[src/rtl/alu_pkg.sv]
// Shared ALU op codes and driver FSM state encodings.
package alu_pkg;

  localparam logic [1:0] ALU_ADD = 2'b00;
  localparam logic [1:0] ALU_SUB = 2'b01;
  localparam logic [1:0] ALU_AND = 2'b10;
  localparam logic [1:0] ALU_OR  = 2'b11;

  typedef enum logic [1:0] {
    ST_IDLE = 2'b00,
    ST_EXEC = 2'b01,
    ST_RESP = 2'b10
  } state_e;

endpackage

[src/rtl/alu_ref_model.sv]
// Golden combinational ALU used to cross-check the external ALU.
// Latency: combinational. Backpressure: none.
module alu_ref_model
  import alu_pkg::*;
#(
  parameter int DATA_W = 32
) (
  input  logic [DATA_W-1:0] a,
  input  logic [DATA_W-1:0] b,
  input  logic [1:0]        control,
  output logic [DATA_W-1:0] result,
  output logic              zflag
);

  always_comb begin
    result = '0;
    case (control)
      ALU_ADD: result = a + b;
      ALU_SUB: result = a - b;
      ALU_AND: result = a & b;
      ALU_OR:  result = a | b;
      default: result = '0;
    endcase
    zflag = (result == '0);
  end

endmodule

[src/rtl/alu_op_driver.sv]
// Registers valid/ready op requests onto a combinational ALU and returns tagged results.
// Latency: handshake cycle + 2 edges to rsp_valid; peak 1 op per 2 cycles.
// Backpressure: rsp_* held while !rsp_ready; a new request is only taken as the response drains.
// Optional ALU cross-check built when ALU_OP_CHECK_EN is defined.
module alu_op_driver
  import alu_pkg::*;
#(
  parameter int DATA_W = 32,
  parameter int TAG_W  = 4,
  parameter int CNT_W  = 16
) (
  input  logic              clk,
  input  logic              rst,
  input  logic              req_valid,
  output logic              req_ready,
  input  logic [DATA_W-1:0] req_a,
  input  logic [DATA_W-1:0] req_b,
  input  logic [1:0]        req_op,
  input  logic [TAG_W-1:0]  req_tag,
  output logic [DATA_W-1:0] alu_a,
  output logic [DATA_W-1:0] alu_b,
  output logic [1:0]        alu_control,
  input  logic [DATA_W-1:0] alu_result,
  input  logic              alu_zflag,
  output logic              rsp_valid,
  input  logic              rsp_ready,
  output logic [DATA_W-1:0] rsp_result,
  output logic              rsp_zflag,
  output logic [TAG_W-1:0]  rsp_tag,
  output logic [CNT_W-1:0]  op_count,
  output logic              busy
`ifdef ALU_OP_CHECK_EN
  ,
  output logic              chk_err,
  output logic [CNT_W-1:0]  chk_cnt
`endif
);

  localparam logic [CNT_W-1:0] CNT_ONE = {{(CNT_W-1){1'b0}}, 1'b1};

  state_e            state_q;
  logic [TAG_W-1:0]  tag_q;
  logic              accept;

  // In RESP the slot frees in the same cycle the response is taken.
  assign req_ready = (state_q == ST_IDLE) || ((state_q == ST_RESP) && rsp_ready);
  assign accept    = req_valid && req_ready;
  assign busy      = (state_q != ST_IDLE);

  always_ff @(posedge clk) begin
    if (rst) begin
      state_q     <= ST_IDLE;
      alu_a       <= '0;
      alu_b       <= '0;
      alu_control <= ALU_ADD;
      tag_q       <= '0;
      rsp_valid   <= 1'b0;
      rsp_result  <= '0;
      rsp_zflag   <= 1'b0;
      rsp_tag     <= '0;
      op_count    <= '0;
    end else begin
      if (accept) begin
        alu_a       <= req_a;
        alu_b       <= req_b;
        alu_control <= req_op;
        tag_q       <= req_tag;
      end
      case (state_q)
        ST_IDLE: begin
          if (req_valid) state_q <= ST_EXEC;
        end
        ST_EXEC: begin
          rsp_result <= alu_result;
          rsp_zflag  <= alu_zflag;
          rsp_tag    <= tag_q;
          rsp_valid  <= 1'b1;
          state_q    <= ST_RESP;
        end
        ST_RESP: begin
          if (rsp_ready) begin
            rsp_valid <= 1'b0;
            op_count  <= op_count + CNT_ONE;
            state_q   <= req_valid ? ST_EXEC : ST_IDLE;
          end
        end
        default: state_q <= ST_IDLE;
      endcase
    end
  end

`ifdef ALU_OP_CHECK_EN
  logic [DATA_W-1:0] ref_result;
  logic              ref_zflag;

  alu_ref_model #(.DATA_W(DATA_W)) u_ref (
    .a       (alu_a),
    .b       (alu_b),
    .control (alu_control),
    .result  (ref_result),
    .zflag   (ref_zflag)
  );

  // Compared only while the ALU inputs are settled for a live op.
  always_ff @(posedge clk) begin
    if (rst) begin
      chk_err <= 1'b0;
      chk_cnt <= '0;
    end else if ((state_q == ST_EXEC) &&
                 ((alu_result != ref_result) || (alu_zflag != ref_zflag))) begin
      chk_err <= 1'b1;
      if (chk_cnt != {CNT_W{1'b1}}) chk_cnt <= chk_cnt + CNT_ONE;
    end
  end
`endif

endmodule
[config.mk]
export PLATFORM = ihp-sg13g2
export DESIGN_NAME = alu_op_driver
export DESIGN_NICKNAME = d
export VERILOG_FILES = /design/src/rtl/alu_pkg.sv /design/src/rtl/alu_ref_model.sv /design/src/rtl/alu_op_driver.sv
export SDC_FILE = /design/constraint.sdc
export NUM_CORES = 1
export LEC_CHECK = 0
export BUFFER_PORTS_ARGS = -buffer_cell sg13g2_buf_2
export CORE_AREA = 25 25 197 200
export DETAILED_ROUTE_END_ITERATION = 10
export DIE_AREA = 0 0 222 225
export PLACE_DENSITY = 0.72
export REMOVE_ABC_BUFFERS = 1
export SETUP_SLACK_MARGIN = 0.3
export SYNTH_ARGS = -nofsm -noshare
export SYNTH_HDL_FRONTEND = slang
export SYNTH_SLANG_ARGS = --single-unit
[constraint.sdc]
create_clock -name clk -period 1.13 [get_ports clk]
set_input_delay 0 -clock clk [delete_from_list [all_inputs] [get_ports clk]]
set_output_delay 0 -clock clk [all_outputs]
set_load 0.01 [all_outputs]
==> metrics.txt, run 1 <==
# TYPE chip_impl_metric gauge
chip_impl_info{name="startpoint",value="state_q[1]$_SDFFE_PP0P_"} 1
chip_impl_metric{name="power.internal",unit="W"} 0.0115
chip_impl_metric{name="total_via_count_in_the_routed_design",unit=""} 5829
chip_impl_metric{name="slowest_delay",unit="ns"} 0.19
chip_impl_metric{name="finalSetupViolations",unit=""} 0
chip_impl_metric{name="synthesis.yosys.warnings",unit=""} 1
chip_impl_metric{name="net_sw_power",unit="W"} 0.00241
chip_impl_metric{name="remaining_global_route_overflow",unit=""} 0
chip_impl_metric{name="clkLatencyLatePin",unit="ns"} 0.37
chip_impl_info{name="crit_path_end",value="alu_b[2]$_SDFFE_PP0P_"} 1
chip_impl_metric{name="hpwlAfterDp",unit="um"} 20900
chip_impl_metric{name="cts.sink_count",unit=""} 126
chip_impl_metric{name="port-buffer-count",unit=""} 228
chip_impl_metric{name="pwr-share-comb",unit="%"} 11.7
chip_impl_metric{name="detail-route-antenna-nets",unit=""} 0
chip_impl_metric{name="placementRows",unit=""} 45
chip_impl_metric{name="maxSlewHeadroom",unit="%"} 90.4
chip_impl_metric{name="powerDensity",unit="nW/um^2"} 738
chip_impl_metric{name="numCtsBuffers",unit=""} 49
chip_impl_metric{name="maxCapViolations",unit=""} 0
chip_impl_metric{name="track_usage",unit="%"} 8.29
chip_impl_metric{name="r2r_slack",unit="ns"} 0.06
chip_impl_metric{name="layout.filler_cells",unit=""} 1312
chip_impl_metric{name="synthCells",unit=""} 577
chip_impl_metric{name="max_fanout_violation_count",unit=""} 1
chip_impl_metric{name="synthesis.area_per_instance",unit="sq um"} 17.7
chip_impl_metric{name="final_core_utilization",unit="%"} 64.6
chip_impl_metric{name="flop_pwr_share",unit="%"} 45.9
chip_impl_metric{name="first_global_vias",unit=""} 6121
chip_impl_metric{name="antenna_found_initial",unit=""} 0
chip_impl_metric{name="clkTransAtPathRegs",unit="ns"} 0.03
chip_impl_metric{name="power.clock.fraction",unit="%"} 42.4
chip_impl_info{name="critical_path.most_common_cell",value="sg13g2_buf_16"} 1
chip_impl_metric{name="fp.dieH",unit="um"} 225
chip_impl_metric{name="pin_count_of_the_biggest_net_entering_global_routing",unit=""} 17
chip_impl_metric{name="final_hold_viol_count",unit=""} 0
chip_impl_metric{name="fin_skew",unit="ns"} 0.00901
chip_impl_metric{name="die_area",unit="sq um"} 50000
chip_impl_metric{name="min_period",unit="ns"} 1.07
chip_impl_info{name="reg2reg_from",value="state_q[1]$_SDFFE_PP0P_"} 1
chip_impl_metric{name="synth_top_cell_area_share",unit="%"} 60.4
chip_impl_metric{name="start_util",unit="%"} 35.1
chip_impl_metric{name="maxSlewViolCount",unit=""} 0
chip_impl_metric{name="gp_congestion",unit=""} 0.594
chip_impl_metric{name="diodes",unit=""} 0
chip_impl_info{name="timing_worst_setup_path_type",value="reg -> reg"} 1
chip_impl_metric{name="grt_first_pass_wirelength",unit="um"} 46100
chip_impl_metric{name="detailedRoute.firstIterationViolations",unit=""} 310
chip_impl_metric{name="final_layout_size_suffix_gt1_share",unit="%"} 41.2
chip_impl_metric{name="distinct_cell_type_count_of_the_synthesized_netlist",unit=""} 29
chip_impl_info{name="synth.top_cells.by_count",value="sg13g2_nand2_1 (150), sg13g2_dfrbpq_1 (126), sg13g2_a21oi_1 (112), sg13g2_nand2b_1 (71), sg13g2_buf_1 (19)"} 1
chip_impl_metric{name="top_achievable_clock_speed",unit="MHz"} 936
chip_impl_info{name="timing.critical_path.max_delay_family",value="buffers and inverters"} 1
chip_impl_metric{name="drt-total-wl",unit="um"} 32100
chip_impl_metric{name="flow.area_growth_from_synthesis",unit="%"} 84.3
chip_impl_metric{name="routedWlPerCell",unit="um"} 27.6
chip_impl_metric{name="worst_setup_slack_after_layout",unit="ns"} 0.0616
chip_impl_info{name="startpoint_type",value="register"} 1
chip_impl_info{name="crit_path_cell_trace",value="nor2b_2 > nor3_2 > buf_8 > buf_16 > buf_16 > buf_16 > nand2b_1 > a21oi_2"} 1
chip_impl_info{name="critPathSlowestCell",value="sg13g2_dfrbpq_2"} 1
chip_impl_metric{name="min_delay_path_depth",unit=""} 6
chip_impl_info{name="clockRootBuffer",value="sg13g2_buf_8"} 1
chip_impl_metric{name="synth_seq_area_share",unit="%"} 60.4
chip_impl_metric{name="firstDrtPassIters",unit=""} 4
chip_impl_metric{name="post-place-ws",unit="ns"} -0.0231
chip_impl_metric{name="worst-slew-pin-transition",unit="ns"} 0.240
chip_impl_metric{name="count_of_pins_on_the_block_boundary",unit=""} 229
chip_impl_info{name="netlist.top_cell.by_area",value="sg13g2_dfrbpq_1"} 1
chip_impl_info{name="failed_checks",value="fanout limit"} 1
chip_impl_metric{name="power.static_leakage",unit="nW"} 857
chip_impl_metric{name="drt_drc_violations_left",unit=""} 0
chip_impl_info{name="synth.most_common_cell",value="sg13g2_nand2_1"} 1
chip_impl_info{name="rsz_0062_raised_after_global_routing",value="yes"} 1
chip_impl_info{name="postSynth.topFlopCell",value="sg13g2_dfrbpq_1"} 1
chip_impl_info{name="synthTopCellsByArea",value="sg13g2_dfrbpq_1 (60%), sg13g2_nand2_1 (11%), sg13g2_a21oi_1 (9.9%)"} 1
chip_impl_metric{name="tap-cell-count",unit=""} 0
chip_impl_metric{name="synth.ff_latch_count",unit=""} 126
chip_impl_info{name="worstHoldPathType",value="in -> reg"} 1
chip_impl_metric{name="final_net_count",unit=""} 1269
chip_impl_info{name="run_status",value="complete, but fails checks"} 1
chip_impl_metric{name="final_min_period_over_clock_period",unit="%"} 94.5
chip_impl_metric{name="largest_fanout_on_the_critical_path",unit=""} 7
chip_impl_metric{name="cts_max_level",unit=""} 5
chip_impl_metric{name="worst_ep_required_time",unit="ns"} 1.36
chip_impl_info{name="terminus_of_the_critical_flop_to_flop_path",value="alu_b[2]$_SDFFE_PP0P_"} 1
chip_impl_metric{name="routed_vias_inst",unit=""} 5.02
chip_impl_metric{name="max-vdd-ir-drop",unit="uV"} 18000
chip_impl_metric{name="critical_path_buf_inv_count",unit=""} 4
chip_impl_metric{name="floorplan.core_area",unit="sq um"} 29100
chip_impl_metric{name="clk_buf_depth",unit=""} 3
chip_impl_metric{name="worst_ep_arrival_time",unit="ns"} 1.30
chip_impl_metric{name="switching_share",unit="%"} 17.3
chip_impl_info{name="setup.worst_path.end_class",value="register"} 1
chip_impl_metric{name="worst-r2r-cell-count",unit=""} 8
chip_impl_info{name="tritoncts",value="done"} 1
chip_impl_metric{name="post_synth_instance_area",unit="sq um"} 10200
chip_impl_metric{name="crit_cells",unit=""} 8
chip_impl_metric{name="die_x",unit="um"} 222
## how the worst min path moves through the flow
| stage | start | end | slack (ns) |
|---|---|---|---|
| 2_1_floorplan | rst | op_count[10]$_SDFFE_PP0P_ | 0.05 |
| 3_3_place_gp | req_a[6] | alu_a[6]$_SDFFE_PP0P_ | 0.17 |
| 3_5_place_dp | req_a[16] | alu_a[16]$_SDFFE_PP0P_ | 0.17 |
| 4_1_cts | rsp_ready | op_count[13]$_SDFFE_PP0P_ | 0.07 |
| 5_1_grt | rsp_ready | op_count[11]$_SDFFE_PP0P_ | 0.06 |
| 6_report | rsp_ready | op_count[11]$_SDFFE_PP0P_ | 0.07 |
## final cells by class
class	count	area [sq um]	area share, %
clock buffers	49	1500	7.98
clock inverters	2	10.9	0.0578
inverters	11	67.1	0.356
multi-input cells	396	3950	21.0
flip-flops and latches	126	6180	32.8
tie cells	126	914	4.85
repair buffers	452	6210	33.0
## registers in the layout, summed over array words and instances, names as in the netlist
register     flops
alu_a           32
alu_b           32
alu_control      2
op_count        16
rsp_result      32
rsp_tag          4
rsp_valid        1
rsp_zflag        1
state_q          2
tag_q            4
## layer usage
metal,up-vias,global-route usage [%],wire length [um]
Metal1,3025,-,-
Metal4,2,0.113,1050
Metal3,158,12.9,13600
Metal2,2644,20.9,17400
Metal5,-,0,2
## tightest hold or removal path: stages
cell and delay, ns:
sg13g2_buf_2 0.07, sg13g2_nand3b_1 0.08, sg13g2_buf_2 0.11, sg13g2_nor4_2 0.05, sg13g2_nand4_1 0.04, sg13g2_a21oi_1 0.05
## power groups by stage
stage / Sequential [W] / Clock [W] / Combinational, W
after floorplan: 0.00645 / 0 / 0.000469
after global placement: 0.00641 / 0 / 0.000852
after detailed placement: 0.00642 / 0 / 0.000862
after CTS: 0.00638 / 0.00596 / 0.00150
after global routing: 0.00640 / 0.00624 / 0.00173
final: 0.00638 / 0.00589 / 0.00163
## logic make-up after synthesis
logic type	Yosys count	share of synthesized area (%)
xor gates and xnor gates	8	1.14
DFF	126	60.4
buffers and inverters	54	5.93
other	1	0.0710
muxes	2	0.355
and+or+nand+nor	264	21.1
AOI/OAI and AO/OA	122	11.0
## through the flow
step           instances  total power (W)  cell area [sq um]  hold WS [ns]  TNS [ns]
3_5_place_dp         971          0.00728              13400         0.171   -0.0231
5_1_grt             1162           0.0144              18800        0.0610   -0.0181
4_1_cts             1155           0.0138              18400        0.0670         0
6_report            1162           0.0139              18800        0.0677         0
2_1_floorplan        659          0.00691              10600        0.0499   -232.93
3_3_place_gp         970          0.00726              13400         0.168         0
## placed cells by master, fill, tap and decap left out, types with 2 or more instances in the layout
| master | instances |
|---|---|
| sg13g2_a21oi_1 | 72 |
| sg13g2_buf_16 | 46 |
| sg13g2_buf_4 | 3 |
| sg13g2_nand2b_1 | 69 |
| sg13g2_dfrbpq_2 | 4 |
| sg13g2_nand4_1 | 5 |
| sg13g2_and2_1 | 2 |
| sg13g2_nand2b_2 | 2 |
| sg13g2_xnor2_1 | 7 |
| sg13g2_nand2_2 | 62 |
| sg13g2_inv_1 | 11 |
| sg13g2_nor2b_1 | 4 |
| sg13g2_nor4_2 | 3 |
| sg13g2_nor2_2 | 2 |
| sg13g2_o21ai_1 | 7 |
| sg13g2_nor3_2 | 4 |
| sg13g2_buf_8 | 55 |
| sg13g2_nand2_1 | 88 |
| sg13g2_mux2_1 | 2 |
| sg13g2_or3_1 | 4 |
| sg13g2_buf_1 | 43 |
| sg13g2_nor2_1 | 12 |
| sg13g2_buf_2 | 249 |
| sg13g2_a21oi_2 | 43 |
| sg13g2_dfrbpq_1 | 122 |
| sg13g2_dlygate4sd3_1 | 105 |
| sg13g2_tiehi | 126 |
## repair_timing
action / CTS / global route
setup endpoints to repair: 123 / 132
hold buffers: 105 / 0
pin swaps: 81 / 35
setup buffers: 28 / 7
endpoints found under the hold margin: 106 / 0
cloned: 0 / 0
gates resized for setup: 164 / 74
Note: power is estimated with default switching activity, not from simulation.
==> inputs of run 2 (changes only) <==
--- a/config.mk
+++ b/config.mk
@@ -5,6 +5,7 @@
 export SDC_FILE = /design/constraint.sdc
 export NUM_CORES = 1
 export LEC_CHECK = 0
+export ABC_CLOCK_PERIOD_IN_PS = 900
 export BUFFER_PORTS_ARGS = -buffer_cell sg13g2_buf_2
 export CORE_AREA = 25 25 197 200
 export DETAILED_ROUTE_END_ITERATION = 10
==> constraint.sdc (replaced) <==
create_clock -name clk -period 0.9 [get_ports clk]
set_input_delay 0 -clock clk [delete_from_list [all_inputs] [get_ports clk]]
set_output_delay 0 -clock clk [all_outputs]
set_load 0.01 [all_outputs]
==> run 2 against run 1 <==
The flow finishes with violations (fanout limit, setup timing). Via count rose by 14%. Clock skew up 0.0097 ns. Cell area rose by 10%. Die area unchanged. Critical path type unchanged.
==> metrics.txt, run 2 (synthesis gave the netlist of run 1 again) <==
# TYPE chip_impl_metric gauge
chip_impl_info{name="startpoint_type",value="register"} 1
chip_impl_metric{name="max-vdd-ir-drop",unit="uV"} 14200
chip_impl_metric{name="count_of_pins_on_the_block_boundary",unit=""} 229
chip_impl_metric{name="die_x",unit="um"} 222
chip_impl_metric{name="start_util",unit="%"} 35.1
chip_impl_metric{name="fin_skew",unit="ns"} 0.0187
chip_impl_metric{name="hold_ws",unit="ns"} 0.0117
chip_impl_metric{name="top_achievable_clock_speed",unit="MHz"} 912
chip_impl_metric{name="gp_congestion",unit=""} 0.593
chip_impl_metric{name="final_core_utilization",unit="%"} 71.3
chip_impl_info{name="crit_path_cell_trace",value="and4_2 > nand4_1 > buf_2 > buf_1 > o21ai_1 > a21oi_2"} 1
chip_impl_metric{name="detail-route-antenna-nets",unit=""} 0
chip_impl_metric{name="clk_buf_depth",unit=""} 3
chip_impl_metric{name="slowest_delay",unit="ns"} 0.20
chip_impl_metric{name="min_period",unit="ns"} 1.10
chip_impl_metric{name="maxCapViolations",unit=""} 0
chip_impl_metric{name="powerDensity",unit="nW/um^2"} 855
chip_impl_metric{name="pwr_total",unit="W"} 0.0178
chip_impl_metric{name="worst-slew-pin-transition",unit="ns"} 0.221
chip_impl_metric{name="pwr-share-comb",unit="%"} 12.7
chip_impl_metric{name="routedWlPerCell",unit="um"} 29.5
chip_impl_metric{name="dp.cells",unit=""} 990
chip_impl_metric{name="layout.filler_cells",unit=""} 1130
chip_impl_metric{name="power.internal",unit="W"} 0.0146
chip_impl_info{name="terminus_of_the_critical_flop_to_flop_path",value="op_count[13]$_SDFFE_PP0P_"} 1
chip_impl_metric{name="placementRows",unit=""} 45
chip_impl_metric{name="final_min_period_over_clock_period",unit="%"} 122
chip_impl_info{name="layout_commonest_cell",value="sg13g2_buf_2"} 1
chip_impl_metric{name="clkTransAtPathRegs",unit="ns"} 0.03
chip_impl_info{name="setup.worst_path.end_class",value="register"} 1
chip_impl_metric{name="routed_vias_inst",unit=""} 5.17
chip_impl_metric{name="first_global_vias",unit=""} 6453
chip_impl_info{name="reg2reg_from",value="op_count[8]$_SDFFE_PP0P_"} 1
chip_impl_metric{name="cts.sink_count",unit=""} 126
chip_impl_info{name="timing.critical_path.max_delay_family",value="simple AND/OR/NAND/NOR gates"} 1
chip_impl_metric{name="grt_first_pass_wirelength",unit="um"} 47500
chip_impl_metric{name="floorplan.core_area",unit="sq um"} 29100
chip_impl_metric{name="finalSetupViolations",unit=""} 120
chip_impl_info{name="rsz_0062_raised_after_global_routing",value="yes"} 1
chip_impl_metric{name="final_hold_viol_count",unit=""} 0
chip_impl_metric{name="worst_setup_slack_after_layout",unit="ns"} -0.196
chip_impl_metric{name="maxSlewViolCount",unit=""} 0
chip_impl_metric{name="flow.area_growth_from_synthesis",unit="%"} 103
chip_impl_info{name="timing_worst_setup_path_type",value="reg -> reg"} 1
chip_impl_metric{name="worst_ep_required_time",unit="ns"} 1.16
chip_impl_metric{name="final_instance_count_excl_fillers",unit=""} 1283
chip_impl_metric{name="track_usage",unit="%"} 8.59
chip_impl_info{name="holdCritStartpoint",value="rsp_ready"} 1
chip_impl_metric{name="antenna_found_initial",unit=""} 0
chip_impl_metric{name="detailedRoute.firstIterationViolations",unit=""} 372
chip_impl_metric{name="cts_max_level",unit=""} 5
chip_impl_metric{name="power.clock.fraction",unit="%"} 41.8
chip_impl_metric{name="fp.dieH",unit="um"} 225
chip_impl_metric{name="hold_buffers",unit=""} 106
chip_impl_info{name="reg.largest.list",value="alu_a: 32 flops, alu_b: 32 flops, rsp_result: 32 flops"} 1
chip_impl_metric{name="tap-cell-count",unit=""} 0
chip_impl_metric{name="min_delay_path_depth",unit=""} 6
chip_impl_info{name="run_status",value="complete, but fails checks"} 1
chip_impl_metric{name="pin_count_of_the_biggest_net_entering_global_routing",unit=""} 17
chip_impl_info{name="failed_checks",value="fanout limit, setup timing"} 1
chip_impl_metric{name="numCtsBuffers",unit=""} 49
chip_impl_metric{name="flop_pwr_share",unit="%"} 45.5
chip_impl_metric{name="port-buffer-count",unit=""} 228
chip_impl_metric{name="drt-total-wl",unit="um"} 37900
chip_impl_metric{name="drt_drc_violations_left",unit=""} 0
chip_impl_info{name="clockRootBuffer",value="sg13g2_buf_8"} 1
chip_impl_metric{name="die_area",unit="sq um"} 50000
chip_impl_metric{name="power.static_leakage",unit="nW"} 801
chip_impl_info{name="tritoncts",value="done"} 1
chip_impl_metric{name="final_layout_size_suffix_gt1_share",unit="%"} 42.9
chip_impl_metric{name="net_sw_power",unit="W"} 0.00316
chip_impl_metric{name="final_net_count",unit=""} 1390
chip_impl_metric{name="worst_ep_arrival_time",unit="ns"} 1.35
chip_impl_metric{name="firstDrtPassIters",unit=""} 4
chip_impl_metric{name="hpwlAfterDp",unit="um"} 21100
chip_impl_metric{name="max_fanout_violation_count",unit=""} 1
chip_impl_metric{name="largest_fanout_on_the_critical_path",unit=""} 3
chip_impl_metric{name="switching_share",unit="%"} 17.8
chip_impl_metric{name="clkLatencyLatePin",unit="ns"} 0.38
chip_impl_metric{name="remaining_global_route_overflow",unit=""} 0
chip_impl_metric{name="diodes",unit=""} 0
chip_impl_info{name="worstHoldPathType",value="in -> reg"} 1
chip_impl_metric{name="maxSlewHeadroom",unit="%"} 91.2
chip_impl_metric{name="worst-r2r-cell-count",unit=""} 6
chip_impl_metric{name="total_via_count_in_the_routed_design",unit=""} 6635
chip_impl_info{name="holdPathEnd",value="op_count[1]$_SDFFE_PP0P_"} 1
chip_impl_metric{name="r2r_slack",unit="ns"} -0.20
chip_impl_metric{name="critical_path_buf_inv_count",unit=""} 2
chip_impl_info{name="critPathSlowestCell",value="sg13g2_dfrbpq_2"} 1
chip_impl_info{name="most-common-layout-cells",value="sg13g2_buf_2 (181), sg13g2_buf_1 (155), sg13g2_buf_8 (137)"} 1
-- run 2: cell types whose count changed in the layout (fill, tap and decap cells not counted), sizes merged --
cell,change
buf,+120
dlygate4sd3,+1
-- run 2: worst max-delay path by stage --
| stage | start | end | slack [ns] | cells past startpoint |
|---|---|---|---|---|
| final | op_count[8]$_SDFFE_PP0P_ | op_count[13]$_SDFFE_PP0P_ | -0.20 | 6 |
| after global routing | state_q[0]$_SDFFE_PP0P_ | alu_b[7]$_SDFFE_PP0P_ | -0.26 | 7 |
| after CTS | op_count[4]$_SDFFE_PP0P_ | op_count[9]$_SDFFE_PP0P_ | -0.11 | 5 |
| after detailed placement | state_q[1]$_SDFFE_PP0P_ | op_count[8]$_SDFFE_PP0P_ | -0.29 | 5 |
| after global placement | state_q[1]$_SDFFE_PP0P_ | op_count[11]$_SDFFE_PP0P_ | -0.21 | 5 |
| after floorplan | state_q[1]$_SDFFE_PP0P_ | alu_a[0]$_SDFFE_PP0P_ | -3.39 | 4 |
-- run 2: what timing repair did --
| item | CTS | global route |
|---|---|---|
| pin swaps | 14 | 69 |
| endpoints found under the setup margin | 248 | 248 |
| cloned | 0 | 0 |
| gates resized for setup | 89 | 272 |
| endpoints found under the hold margin | 109 | 2 |
| setup buffers | 85 | 51 |
-- run 2: routing by layer --
metal	wire length (um)	track usage (%)	part of all wire (%)	up-vias
Metal5	0	0	0	-
Metal1	-	-	-	3278
Metal2	21400	22.2	57	3133
Metal4	1880	0.191	5.0	0
Metal3	14600	12.9	38	224
-- run 2: metrics by stage --
step	setup TNS [ns]	area, sq um	worst slack, ns
detailed placement	-11.67	13800	-0.287
finish	-8.24	20800	-0.196
floorplan	-259.98	10600	-3.39
global route	-19.22	20800	-0.257
CTS	-5.85	18300	-0.113
global placement	-7.59	13800	-0.207
-- run 2: power by group through the flow --
stage,clock [W],combinational [W],sequential (W)
2_1_floorplan,0,0.000589,0.00809
3_3_place_gp,0,0.00114,0.00805
3_5_place_dp,0,0.00116,0.00806
4_1_cts,0.00747,0.00160,0.00801
5_1_grt,0.00783,0.00239,0.00810
6_report,0.00744,0.00226,0.00809
-- run 2: final cells by class --
cell class,count,area (sq um),share of cell area [%]
clock buffer,49,1500,7.23
clock inverter,2,10.9,0.0523
inverter,11,61.7,0.297
multi-input combinational,396,3950,19.0
sequential,126,6300,30.3
tie,126,914,4.40
timing repair buffer,573,8050,38.7
-- run 2: tightest hold or removal path, stage by stage --
cell and delay [ns]:
sg13g2_buf_2 0.06, sg13g2_nand3b_1 0.04, sg13g2_buf_4 0.10, sg13g2_nor2_1 0.04, sg13g2_xnor2_1 0.07, sg13g2_nor2_1 0.03
==> inputs of run 3 (changes only) <==
==> constraint.sdc (replaced) <==
create_clock -name clk -period 0.9 [get_ports clk]
set_input_delay 0.27 -clock clk [delete_from_list [all_inputs] [get_ports clk]]
set_output_delay 0.27 -clock clk [all_outputs]
set_load 0.01 [all_outputs]
==> run 3 against run 2 <==
The run still ends with fanout limit, setup timing unresolved. Flip-flop and latch count stayed put. Global-route usage decreased by 0.60 points. Core utilization is 3.4 points lower. Setup slack got worse by 0.047 ns. Cell count down 6.7%. Clock skew shrank 0.015 ns. Register-to-register slack got worse by 0.03 ns. Clock power barely moved. Sequential share of layout area increased by 1.5 points. Combinational power down 3%. Sequential power barely moved. Largest cell class unchanged. Highest routed layer unchanged.
==> metrics.txt, run 3 (synthesis gave the netlist of run 1 again) <==
# TYPE chip_impl_metric gauge
chip_impl_metric{name="floorplan.core_area",unit="sq um"} 29100
chip_impl_metric{name="metal3RoutedLength",unit="um"} 13600
chip_impl_info{name="critPathSlowestCell",value="sg13g2_dfrbpq_2"} 1
chip_impl_metric{name="maxSlewHeadroom",unit="%"} 90.4
chip_impl_info{name="timing.critical_path.max_delay_family",value="flip-flops"} 1
chip_impl_metric{name="clk_buf_depth",unit=""} 3
chip_impl_metric{name="largest_fanout_on_the_critical_path",unit=""} 4
chip_impl_metric{name="fp.dieH",unit="um"} 225
chip_impl_metric{name="worst-slew-pin-transition",unit="ns"} 0.240
chip_impl_metric{name="dp.cells",unit=""} 1003
chip_impl_metric{name="track_usage",unit="%"} 7.98
chip_impl_metric{name="routed_vias_inst",unit=""} 4.94
chip_impl_metric{name="hpwlAfterDp",unit="um"} 21500
chip_impl_info{name="setup.worst_path.end_class",value="output port"} 1
chip_impl_metric{name="gr-usage-metal3",unit="%"} 13.0
chip_impl_metric{name="detail-route-antenna-nets",unit=""} 0
chip_impl_metric{name="maxSlewViolCount",unit=""} 0
chip_impl_metric{name="layout.cell_area.non_filler",unit="sq um"} 19800
chip_impl_metric{name="worst_ep_required_time",unit="ns"} 0.63
chip_impl_metric{name="grt_first_pass_wirelength",unit="um"} 44500
chip_impl_metric{name="ff_latch_area",unit="sq um"} 6300
chip_impl_info{name="timing_worst_setup_path_type",value="reg -> out"} 1
chip_impl_metric{name="firstDrtPassIters",unit=""} 5
chip_impl_metric{name="max-vdd-ir-drop",unit="uV"} 16900
chip_impl_metric{name="hold_ws",unit="ns"} 0.0704
chip_impl_metric{name="detailedRoute.firstIterationViolations",unit=""} 285
chip_impl_metric{name="fin_skew",unit="ns"} 0.00382
chip_impl_metric{name="drt_drc_violations_left",unit=""} 0
chip_impl_info{name="run_status",value="complete, but fails checks"} 1
chip_impl_metric{name="clkLatencyLatePin",unit="ns"} 0.37
chip_impl_info{name="startpoint_type",value="register"} 1
chip_impl_metric{name="placed_area",unit="sq um"} 14000
chip_impl_info{name="tritoncts",value="done"} 1
chip_impl_metric{name="slowest_delay",unit="ns"} 0.18
chip_impl_metric{name="maxCapViolations",unit=""} 0
chip_impl_info{name="worstHoldPathType",value="in -> reg"} 1
chip_impl_metric{name="min_period",unit="ns"} 1.14
chip_impl_metric{name="port-buffer-count",unit=""} 228
chip_impl_metric{name="setup_tns_final",unit="ns"} -15.80
chip_impl_metric{name="tap-cell-count",unit=""} 0
chip_impl_metric{name="antenna_found_initial",unit=""} 0
chip_impl_metric{name="total_via_count_in_the_routed_design",unit=""} 5909
chip_impl_metric{name="multi_input_logic_area",unit="sq um"} 4000
chip_impl_metric{name="worst_ep_arrival_time",unit="ns"} 0.87
chip_impl_metric{name="placementRows",unit=""} 45
chip_impl_metric{name="top_achievable_clock_speed",unit="MHz"} 875
chip_impl_metric{name="numCtsBuffers",unit=""} 49
chip_impl_metric{name="flow.area_growth_from_synthesis",unit="%"} 93.6
chip_impl_metric{name="crit_cells",unit=""} 3
chip_impl_metric{name="die_area",unit="sq um"} 50000
chip_impl_metric{name="final_instance_count_excl_fillers",unit=""} 1197
chip_impl_metric{name="cts.sink_count",unit=""} 126
chip_impl_metric{name="max_fanout_violation_count",unit=""} 1
chip_impl_metric{name="remaining_global_route_overflow",unit=""} 0
chip_impl_metric{name="wl_metal4",unit="um"} 600
chip_impl_info{name="most-common-layout-cells",value="sg13g2_buf_2 (179), sg13g2_buf_1 (161), sg13g2_buf_8 (140)"} 1
chip_impl_metric{name="power.static_leakage",unit="nW"} 832
chip_impl_metric{name="globalRoutemetal2Util",unit="%"} 19.5
chip_impl_info{name="crit_path_cell_trace",value="buf_2 > or2_2 > buf_8"} 1
chip_impl_metric{name="critical_path_buf_inv_count",unit=""} 2
chip_impl_metric{name="r2r_slack",unit="ns"} -0.23
chip_impl_metric{name="routedWlPerCell",unit="um"} 27.6
chip_impl_metric{name="final_net_count",unit=""} 1304
chip_impl_metric{name="worst_setup_slack_after_layout",unit="ns"} -0.243
chip_impl_info{name="reg.largest.list",value="alu_a: 32 flops, alu_b: 32 flops, rsp_result: 32 flops"} 1
chip_impl_metric{name="worst-r2r-cell-count",unit=""} 10
chip_impl_metric{name="metal2Wirelength",unit="um"} 18800
chip_impl_info{name="failed_checks",value="fanout limit, setup timing"} 1
chip_impl_metric{name="grt.metal4_usage",unit="%"} 0.0174
chip_impl_metric{name="drt-total-wl",unit="um"} 33000
chip_impl_metric{name="gp_congestion",unit=""} 0.597
chip_impl_metric{name="start_util",unit="%"} 35.1
chip_impl_metric{name="powerDensity",unit="nW/um^2"} 894
chip_impl_info{name="layout_commonest_cell",value="sg13g2_buf_2"} 1
chip_impl_metric{name="die_x",unit="um"} 222
chip_impl_metric{name="finalSetupViolations",unit=""} 183
chip_impl_info{name="top_usage_layer",value="Metal2"} 1
chip_impl_info{name="startpoint",value="state_q[1]$_SDFFE_PP0P_"} 1
chip_impl_info{name="crit_path_end",value="busy"} 1
chip_impl_metric{name="clkTransAtPathRegs",unit="ns"} 0.02
chip_impl_metric{name="pin_count_of_the_biggest_net_entering_global_routing",unit=""} 17
chip_impl_metric{name="layout.filler_cells",unit=""} 1266
chip_impl_info{name="rsz_0062_raised_after_global_routing",value="yes"} 1
chip_impl_metric{name="diodes",unit=""} 0
chip_impl_metric{name="count_of_pins_on_the_block_boundary",unit=""} 229
chip_impl_metric{name="final_min_period_over_clock_period",unit="%"} 127
chip_impl_metric{name="first_global_vias",unit=""} 6139
chip_impl_metric{name="final_core_utilization",unit="%"} 67.9
chip_impl_metric{name="cts_max_level",unit=""} 5
chip_impl_metric{name="final_layout_size_suffix_gt1_share",unit="%"} 48.0
chip_impl_info{name="terminus_of_the_critical_flop_to_flop_path",value="alu_a[5]$_SDFFE_PP0P_"} 1
chip_impl_metric{name="final_hold_viol_count",unit=""} 0
chip_impl_info{name="reg2reg_from",value="state_q[1]$_SDFFE_PP0P_"} 1
chip_impl_info{name="clockRootBuffer",value="sg13g2_buf_8"} 1
[run 3: changes by cell type in the layout (fill, tap and decap cells not counted), moves of 3 or more]
cell,before,now
sg13g2_dlygate4sd3_1,106,0
sg13g2_nand2_1,95,81
sg13g2_nand2_2,55,69
sg13g2_buf_16,39,52
sg13g2_buf_1,155,161
sg13g2_a21oi_1,66,69
sg13g2_a21oi_2,49,46
sg13g2_buf_8,137,140
[run 3: layout make-up]
class	count	area share (%)
timing repair buffer	487	35.4
tie	126	4.62
inverter	11	0.303
clock buffer	49	7.60
multi-input combinational	396	20.2
sequential	126	31.8
clock inverter	2	0.0550
[run 3: routing by layer]
metal | part of all wire, % | vias up
Metal1 | - | 3103
Metal2 | 57 | 2711
Metal3 | 41 | 95
Metal4 | 1.8 | 0
Metal5 | 0 | -
[run 3: worst min-delay path by stage]
| stage | startpoint | slack [ns] | to | cells after the start |
|---|---|---|---|---|
| after floorplan | tag_q[0]$_SDFFE_PP0P_ | 0.27 | rsp_tag[0]$_SDFFE_PP0P_ | 2 |
| after global placement | rsp_result[5]$_SDFFE_PP0P_ | 0.28 | rsp_result[5]$_SDFFE_PP0P_ | 2 |
| after detailed placement | rsp_result[16]$_SDFFE_PP0P_ | 0.29 | rsp_result[16]$_SDFFE_PP0P_ | 2 |
| after CTS | alu_zflag | 0.05 | rsp_zflag$_SDFFE_PP0P_ | 3 |
| after global routing | req_a[12] | 0.05 | alu_a[12]$_SDFFE_PP0P_ | 3 |
| final | alu_zflag | 0.07 | rsp_zflag$_SDFFE_PP0P_ | 3 |
[run 3: what timing repair did]
item,CTS,global route
setup buffers,104,39
setup endpoints to repair,248,248
hold buffers,0,0
gates resized for setup,259,135
pin swaps,96,34
[run 3: worst register-to-register path, stage by stage, from the launching register on]
cell and delay, ns:
sg13g2_dfrbpq_2 0.18, sg13g2_nor2b_2 0.08, sg13g2_buf_1 0.06, sg13g2_buf_2 0.07
sg13g2_nor3_2 0.09, sg13g2_buf_8 0.11, sg13g2_buf_16 0.09, sg13g2_buf_16 0.10
sg13g2_buf_16 0.07, sg13g2_nand2_2 0.04, sg13g2_a21oi_1 0.10
[run 3: metrics by stage]
step / total power, W / worst slack, ns
after floorplan: 0.00868 / -3.41
after global placement: 0.00925 / -0.303
after detailed placement: 0.00928 / -0.331
after CTS: 0.0173 / -0.250
after global routing: 0.0182 / -0.307
final: 0.0177 / -0.243
[run 3: power by group]
| part | total (W) | switching (W) | internal, W |
|---|---|---|---|
| logic | 0.00219 | 0.000831 | 0.00136 |
| registers | 0.00809 | 0.000120 | 0.00797 |
| clock network | 0.00741 | 0.00215 | 0.00527 |
